$ cat config.mk
export PLATFORM = asap7
export DESIGN_NAME = bitbang_link
export DESIGN_NICKNAME = d
export VERILOG_FILES = /design/src/rtl/bitbang_link.sv
export SDC_FILE = /design/constraint.sdc
export NUM_CORES = 2
export LEC_CHECK = 0
export BUFFER_PORTS_ARGS = -buffer_cell BUFx3_ASAP7_75t_R
export CORE_MARGIN = 3
export CORE_UTILIZATION = 60
export CORNER = WC
export CTS_CLUSTER_DIAMETER = 5
export DETAILED_ROUTE_END_ITERATION = 16
export PLACE_DENSITY = 0.82
export REMOVE_ABC_BUFFERS = 1
export SLEW_MARGIN = 30
export SYNTH_ARGS = -nofsm -noshare
export SYNTH_HDL_FRONTEND = slang
export SYNTH_SLANG_ARGS = --single-unit
export TNS_END_PERCENT = 100
$ cat constraint.sdc
# times in ps, capacitances in fF
create_clock -name sysclk -period 948 [get_ports sysclk]
set_clock_uncertainty 20 [all_clocks]
set_input_delay 142.2 -clock sysclk [delete_from_list [all_inputs] [get_ports sysclk]]
set_output_delay 142.2 -clock sysclk [all_outputs]
set_load 3 [all_outputs]
$ cat src/rtl/bitbang_link.sv
// bitbang_link: bit-banged host link slave receiving work units and returning queued result words
module bitbang_link #(
    parameter int WORK_BYTES   = 64,
    parameter int RESULT_BYTES = 4,
    parameter int FIFO_DEPTH   = 4,
    parameter int SYNC_STAGES  = 2
) (
    input  logic                        sysclk,
    input  logic                        rst_n,
    input  logic                        rxd,
    input  logic                        rxc,
    input  logic                        rxtxr,
    input  logic                        txc,
    output logic                        txd,
    output logic [WORK_BYTES*8-1:0]     work_data,
    output logic                        work_valid,
    input  logic [RESULT_BYTES*8-1:0]   result_data,
    input  logic                        result_push,
    output logic [$clog2(FIFO_DEPTH):0] fifo_count,
    output logic [7:0]                  drop_count,
    output logic                        rx_busy
);
    localparam int WW  = WORK_BYTES * 8;
    localparam int RW  = RESULT_BYTES * 8;
    localparam int PW  = $clog2(FIFO_DEPTH);
    localparam int CW  = PW + 1;
    localparam int BCW = $clog2(WORK_BYTES + 1);
    localparam int RBW = (RESULT_BYTES > 1) ? $clog2(RESULT_BYTES) : 1;
    localparam int SW  = $clog2(RW);

    typedef enum logic {IDLE, DATA} tx_state_t;

    logic [SYNC_STAGES-1:0][3:0] sync_q, sync_d;
    logic [2:0]     prev_q, prev_d;
    logic [2:0]     bit_cnt_q, bit_cnt_d;
    logic [BCW-1:0] byte_cnt_q, byte_cnt_d;
    logic [6:0]     bytesh_q, bytesh_d;
    logic [WW-9:0]  worksh_q, worksh_d;
    logic [WW-1:0]  work_data_q, work_data_d;
    logic           work_valid_q, work_valid_d;
    logic [RW-1:0]  mem_q [FIFO_DEPTH];
    logic [RW-1:0]  mem_d [FIFO_DEPTH];
    logic [PW-1:0]  rd_ptr_q, rd_ptr_d, wr_ptr_q, wr_ptr_d;
    logic [CW-1:0]  count_q, count_d;
    logic [7:0]     drop_q, drop_d;
    tx_state_t      state_q, state_d;
    logic [RBW-1:0] byte_idx_q, byte_idx_d;
    logic [2:0]     bit_idx_q, bit_idx_d;
    logic           txd_q, txd_d;
    logic [3:0]     s;
    logic           rxc_e, rs_e, txc_e, full, pop, push_ok;
    logic [7:0]     rx_byte;
    logic [WW-1:0]  work_next;
    logic [SW-1:0]  tx_sel;

    // last synchroniser stage holds {txc, rxtxr, rxc, rxd}
    assign s     = sync_q[SYNC_STAGES-1];
    assign rxc_e = s[1] & ~prev_q[0];
    assign rs_e  = s[2] & ~prev_q[1];
    assign txc_e = s[3] & ~prev_q[2];

    assign txd        = txd_q;
    assign work_data  = work_data_q;
    assign work_valid = work_valid_q;
    assign fifo_count = count_q;
    assign drop_count = drop_q;
    assign rx_busy    = (bit_cnt_q != '0) || (byte_cnt_q != '0);

    // next state for synchronisers, RX deserialiser, TX marker FSM and result FIFO; resync overrides both strobes
    always_comb begin
        sync_d       = {sync_q[SYNC_STAGES-2:0], {txc, rxtxr, rxc, rxd}};
        prev_d       = s[3:1];
        bit_cnt_d    = bit_cnt_q;
        byte_cnt_d   = byte_cnt_q;
        bytesh_d     = bytesh_q;
        worksh_d     = worksh_q;
        work_data_d  = work_data_q;
        work_valid_d = 1'b0;
        rx_byte      = {s[0], bytesh_q};
        work_next    = {worksh_q, rx_byte};
        state_d      = state_q;
        byte_idx_d   = byte_idx_q;
        bit_idx_d    = bit_idx_q;
        txd_d        = txd_q;
        pop          = 1'b0;
        tx_sel       = SW'(8 * (RESULT_BYTES - 1 - int'(byte_idx_q)) + int'(bit_idx_q));
        if (rs_e) begin
            bit_cnt_d  = '0;
            byte_cnt_d = '0;
            state_d    = IDLE;
            byte_idx_d = '0;
            bit_idx_d  = '0;
            txd_d      = 1'b0;
        end else begin
            if (rxc_e) begin
                bytesh_d  = rx_byte[7:1];
                bit_cnt_d = bit_cnt_q + 3'd1;
                if (bit_cnt_q == 3'd7) begin
                    worksh_d   = work_next[WW-9:0];
                    byte_cnt_d = byte_cnt_q + BCW'(1);
                    if (byte_cnt_q == BCW'(WORK_BYTES - 1)) begin
                        work_data_d  = work_next;
                        work_valid_d = 1'b1;
                        byte_cnt_d   = '0;
                    end
                end
            end
            if (txc_e) begin
                if (state_q == IDLE) begin
                    txd_d = count_q != '0;
                    if (count_q != '0) begin
                        state_d   = DATA;
                        bit_idx_d = '0;
                    end
                end else begin
                    txd_d     = mem_q[rd_ptr_q][tx_sel];
                    bit_idx_d = bit_idx_q + 3'd1;
                    if (bit_idx_q == 3'd7) begin
                        state_d    = IDLE;
                        byte_idx_d = byte_idx_q + RBW'(1);
                        if (byte_idx_q == RBW'(RESULT_BYTES - 1)) begin
                            byte_idx_d = '0;
                            pop        = 1'b1;
                        end
                    end
                end
            end
        end
        full     = count_q == CW'(FIFO_DEPTH);
        push_ok  = result_push & (~full | pop);
        mem_d    = mem_q;
        wr_ptr_d = push_ok ? wr_ptr_q + PW'(1) : wr_ptr_q;
        rd_ptr_d = pop ? rd_ptr_q + PW'(1) : rd_ptr_q;
        count_d  = count_q + CW'(push_ok) - CW'(pop);
        drop_d   = (result_push && !push_ok && drop_q != 8'hff) ? drop_q + 8'd1 : drop_q;
        if (push_ok) mem_d[wr_ptr_q] = result_data;
    end

    // all state registers, cleared by asynchronous active-low reset
    always_ff @(posedge sysclk or negedge rst_n) begin
        if (!rst_n) begin
            sync_q       <= '0;
            prev_q       <= '0;
            bit_cnt_q    <= '0;
            byte_cnt_q   <= '0;
            bytesh_q     <= '0;
            worksh_q     <= '0;
            work_data_q  <= '0;
            work_valid_q <= 1'b0;
            mem_q        <= '{default: '0};
            rd_ptr_q     <= '0;
            wr_ptr_q     <= '0;
            count_q      <= '0;
            drop_q       <= '0;
            state_q      <= IDLE;
            byte_idx_q   <= '0;
            bit_idx_q    <= '0;
            txd_q        <= 1'b0;
        end else begin
            sync_q       <= sync_d;
            prev_q       <= prev_d;
            bit_cnt_q    <= bit_cnt_d;
            byte_cnt_q   <= byte_cnt_d;
            bytesh_q     <= bytesh_d;
            worksh_q     <= worksh_d;
            work_data_q  <= work_data_d;
            work_valid_q <= work_valid_d;
            mem_q        <= mem_d;
            rd_ptr_q     <= rd_ptr_d;
            wr_ptr_q     <= wr_ptr_d;
            count_q      <= count_d;
            drop_q       <= drop_d;
            state_q      <= state_d;
            byte_idx_q   <= byte_idx_d;
            bit_idx_q    <= bit_idx_d;
            txd_q        <= txd_d;
        end
    end
endmodule

**Word-level counts from Yosys, hierarchy flattened**

Index checks and enable logic that the tools add are counted.

- Bits in registers: 1195
- Output and inout bits: 526
- Input bits: 39

- Add/sub/neg operators: 11
- Reduce and logical (&&, ||, !) cells: 20
- Bitwise gates (word level): 12
- Magnitude comparators: 4
- Multiplexer cells: 40
- Eq/ne operators: 6

Operator list:

| cell | count |
|---|---|
| 128-bit bitwise mux | 1 |
| 32-bit 2-to-1 mux | 3 |
| 32-bit binary-select mux with 2-bit select | 1 |
| 32-bit demux with 2-bit select | 1 |
| 7-bit 2-to-1 mux | 4 |
| 1-bit 2-to-1 mux | 18 |
| 3-bit 2-to-1 mux | 6 |
| 2-bit 2-to-1 mux | 5 |
| 2-bit nonzero test | 5 |
| 3-bit == test (second input constant) | 3 |
| 3-bit nonzero test | 3 |
| 8-bit by 1-bit adder with 8-bit output (second input constant) | 1 |
| 8-bit != test (second input constant) | 1 |
| 7-bit by 1-bit adder with 7-bit output (second input constant) | 1 |
| 7-bit by 6-bit == test with 1-bit output (second input constant) | 1 |
| 7-bit nonzero test | 1 |
| 2-bit by 1-bit adder with 2-bit output (second input constant) | 3 |
| 3-bit by 1-bit adder with 3-bit output (second input constant) | 2 |
| 3-bit >= comparator (second input constant) | 2 |
| 5-bit by 6-bit < comparator with 1-bit output (second input constant) | 1 |
| 2-bit NOT with 3-bit output | 2 |
| 2-bit AND reduction | 3 |
| 3-bit AND reduction | 2 |
| 5-bit by 4-bit adder with 5-bit output | 1 |
| other kinds (13) | 22 |

**Logic depth before layout (Yosys ltp)**

- Word-level depth: 11
- Depth in mapped cells: 12
- Gate-level depth less buffers: 10

**Worst setup path before layout**

Ideal clock, no wire load.

- Kind: register to register
- Start point: register bit_idx_q[0]
- End point: register count_q[2] (netlist: fifo_count[2])
- Cell stages (with the launch flop): 12
- Buffers on the path: 3
- Arrival: 556.3 ps
- Clock period less this slack: 611.0 ps
- Setup slack: 337.0 ps
- Path through: DFFASRHQNx1 > BUFx6f > OR3x1 > OR5x1 > BUFx3 > AOI21x1 > BUFx6f > AO21x1 > NAND2x1 > FAx1 > XNOR2x2 > XNOR2x2

- Word-level cells in the longest chain between the ends: 9

Ends and longest elaborated chain:

| what | RTL line | text |
|---|---|---|
| from (decl) | 48 | `logic [2:0] bit_idx_q, bit_idx_d;` |
| from (signal assigned) | 175 | `bit_idx_q <= bit_idx_d;` |
| 3-bit == test (*) | 118 | `if (bit_idx_q == 3'd7) begin` |
| 1-bit 2-to-1 mux (*) | 118 |  |
| 1-bit 2-to-1 mux (*) | 109 | `if (state_q == IDLE) begin` |
| 1-bit 2-to-1 mux (*) | 108 | `if (txc_e) begin` |
| 1-bit 2-to-1 mux (*) | 87 | `if (rs_e) begin` |
| 1-bit OR | 130 | `push_ok = result_push & (~full \| pop);` |
| 1-bit bitwise AND | 130 |  |
| 3-bit by 1-bit adder with 3-bit output | 134 | `count_d = count_q + CW'(push_ok) - CW'(pop);` |
| 3-bit by 1-bit subtractor with 3-bit output (*) | 134 |  |
| net count_d[2] | 44 | `logic [CW-1:0] count_q, count_d;` |
| to (signal assigned) | 171 | `count_q <= count_d;` |
| to (decl) | 44 |  |

The timed path passes the listed nets; every way through them passes the cells marked *.
A chain may end at the register's enable or synchronous reset.

**Worst setup path in the final report**

- Start point: register bit_idx_q[1]
- End point: register mem_q[105] (netlist bit)

- Word-level cells in the longest chain between the ends: 7

Ends and longest elaborated chain:

| what | RTL line | text |
|---|---|---|
| 3-bit == test | 118 |  |
| 1-bit 2-to-1 mux | 118 |  |
| 1-bit 2-to-1 mux | 109 |  |
| 1-bit 2-to-1 mux | 108 |  |
| 1-bit 2-to-1 mux | 87 |  |
| 1-bit OR | 130 |  |
| 1-bit bitwise AND | 130 |  |
| to (signal assigned) | 168 | `mem_q <= mem_d;` |
| to (decl) | 41 | `logic [RW-1:0] mem_q [FIFO_DEPTH];` |

Every way passes these cells.

==> reports/qor.yml <==
status: "complete, no violations"
hold_class: "primary input to register"
cts_max_path_buffers: 3
stdcell_count: 6901
vias: 48500
min_to: "mem_q[70]"
min_period_ps: 784
dr_wl_m3_um: 7990
io_pins: 565
portBuffers: 564
dp_hpwl_um: 11500
synth_cell_types: 34
yosysTopAreaCellShare: 0.600
p_leak_nw: 11000
setup_viol: 0
grt_max_degree: 96
track_usage: 0.112
async_flop_share: 1.00
tightest_slew_ps: 246
clkSinkCount: 1195
layout-drive-gt1-share: 0.330
post_drt_wl_per_cell_um: 2.36
yosysWarnings: 1
via_per_inst: 7.02
clkPwrFrac: 0.524
placed_cell_area_um2: 854
grt_pass1_wl_um: 24800
die_area_mm2: 0.00172
cp-end-kind: "register"
syn_inst: 4651
yosysSeqAreaShare: 0.600
clock.fmax_mhz: 1280
grt_pass1_vias: 43100
nets: 6502
power.internal_mw: 2.05
core_area_mm2: 0.00124
num_rows: 130
synth_area_um2: 755
antenna_left: 0
min-delay-start: "result_data[6]"
totalWireLength_um: 16300
power_density_mw_per_mm2: 3110
yosysMostFrequentCell: "DFFASRHQNx1"
dp_worst_setup_slack_ps: 200
diodes: 0
avgSynthCellArea_um2: 0.162
drv_slew: 0
hold_depth: 3
drt_iter0_markers: 1425
maxSlewHeadroom: 0.230
worst_slack_ps: 164
drt-m2-wl_um: 5230
start_util: 0.607
reg2reg_setup_slack_ps: 164
rsz0062_at_grt: "no"
cp.required_ps: 1080
cts_buffers: 140
gr-total-overflow: 0
arrival_ps: 915
path_max_fanout: 40
clockRootBuffer: "BUFx8"
fp.dieH_um: 41.5
drtPass1Iterations: 4
fin_crit_sh: 0.827
fillers: 5460
rr_worst_depth: 8
combPwrFrac: 0.137
synth_top_area_cell: "DFFASRHQNx1"
rr_endpoint: "mem_q[105]"
finalHoldViolations: 0
routed.top_layer: "M6"
insertion_delay_ps: 175
htreeDepth: 4
gp_congestion: 0.577
netlist_top_cells_area: "DFFASRHQNx1 (60%), AOI21x1 (7.9%), OA21x2 (7.2%)"
cap_violations: 0
hold_buffers: 78
start_kind: "register"
cts_tree: "built"
ir_drop_v: 0.00187
r2r_start: "bit_idx_q[1]"
synthTopCellsByCount: "DFFASRHQNx1 (1,195), INVx1 (577), NAND2x1 (570)"
design_area_um2: 930
clk_pin_slew_ps: 15
dr_wl_m4_um: 2530
dp_cells: 6544
ys.flop_type: "DFFASRHQNx1"
cts_setup_buffers: 0
drc: 0
switching_share: 0.289
power_switching_mw: 0.837
seqPwrFrac: 0.339
ys_ff_latch: 1195
crit_type: "register to register"
syn_to_final_growth_pct: 23.2
die_w_um: 41.5
-- layer usage --
| metal | GRT usage | vias up |
|---|---|---|
| M6 | 0 | 0 |
| M7 | 0 | - |
| M3 | 0.223 | 3598 |
| M4 | 0.0501 | 517 |
| M1 | - | 17100 |
| M5 | 0.0241 | 4 |
| M2 | 0.253 | 27300 |
-- final cells by class --
cell class	instances	area [um2]	share of cell area
Tie cell	1195	52.3	0.0562
Clock inverter	67	9.05	0.00974
Sequential cell	1195	453	0.487
Clock buffer	188	54.1	0.0582
Tap cell	326	9.51	0.0102
Inverter	579	25.4	0.0273
Multi-Input combinational cell	2594	255	0.274
Timing Repair Buffer	757	72.0	0.0775
-- kinds of logic after synthesis --
| group | Yosys count | share of synthesized area |
|---|---|---|
| simple gates | 1314 | 0.153 |
| compound gates | 1264 | 0.181 |
| fa+ha+maj | 1 | 0.000270 |
| xor+xnor | 15 | 0.00319 |
| flops | 1195 | 0.600 |
| other cells | 1 | 0.0000579 |
| buf+inv | 861 | 0.0628 |
-- power groups by stage --
stage                     sequential [mW]  combinational [mW]  clock (mW)
final                               0.982               0.396        1.52
after global routing                0.987               0.418        1.57
after CTS                           0.983               0.384        1.52
after detailed placement            0.994               0.377           0
after global placement              0.993               0.368           0
after floorplan                     0.982               0.321           0
-- how the worst max path moves through the flow --
stage                      start      endpoint  slack, ps  depth (start not counted)
global route        bit_idx_q[1]    mem_q[120]        149                          8
global placement    bit_idx_q[1]    mem_q[124]        215                          8
detailed placement  bit_idx_q[1]    mem_q[125]        200                          8
CTS                 bit_idx_q[1]     mem_q[99]        188                          8
floorplan                   s[1]  work_data[0]      -9135                          6
finish              bit_idx_q[1]    mem_q[105]        164                          8
-- cell usage in the layout, fill, tap and decap left out, types with 16 or more instances in the layout --
cell type	synthesis	final
NAND2x1	570	570
INVx3	0	16
BUFx3	40	581
BUFx10	0	22
OR3x1	19	18
AO21x1	143	143
BUFx16f	0	163
NOR2x1	107	106
BUFx2	234	108
AND4x1	20	20
BUFx6f	3	16
DFFASRHQNx1	1195	1195
OA211x2	32	32
AOI21x1	512	512
AND2x2	545	545
OA21x2	534	534
INVx5	0	17
AND3x1	20	19
INVx1	577	576
OAI21x1	21	21
OR2x2	19	19
BUFx5	0	28
TIEHIx1	1	1195
-- through the flow --
step | total power [mW] | hold WS [ps] | TNS [ps] | util
2_1_floorplan | 1.30 | 47.2 | -6007630 | -
6_report | 2.90 | 11.1 | 0 | 0.748
3_5_place_dp | 1.37 | 48.6 | 0 | 0.687
3_3_place_gp | 1.36 | 47.5 | 0 | 0.686
4_1_cts | 2.89 | 0.174 | 0 | 0.742
5_1_grt | 2.97 | 0.773 | 0 | 0.748
-- worst max-delay path: stages (launching register included) --
cell and delay, ps:
DFFASRHQNx1 143, OR3x1 78, OR5x1 110, AOI21x1 82
BUFx2 76, AND3x1 48, BUFx3 95, NOR2x1 43
AO21x1 40
-- registers in the layout, indices dropped and copies added, names as in the netlist --
signal	count
work_data	512
worksh_q	504
mem_q	128
drop_count	8
byte_cnt_q	7
bytesh_q	7
s	4
sync_d	4
bit_cnt_q	3
bit_idx_q	3
fifo_count	3
prev_q	3
byte_idx_q	2
rd_ptr_q	2
wr_ptr_q	2
state_q	1
txd	1
work_valid	1
No activity file was read; power rests on OpenSTA's default activity.
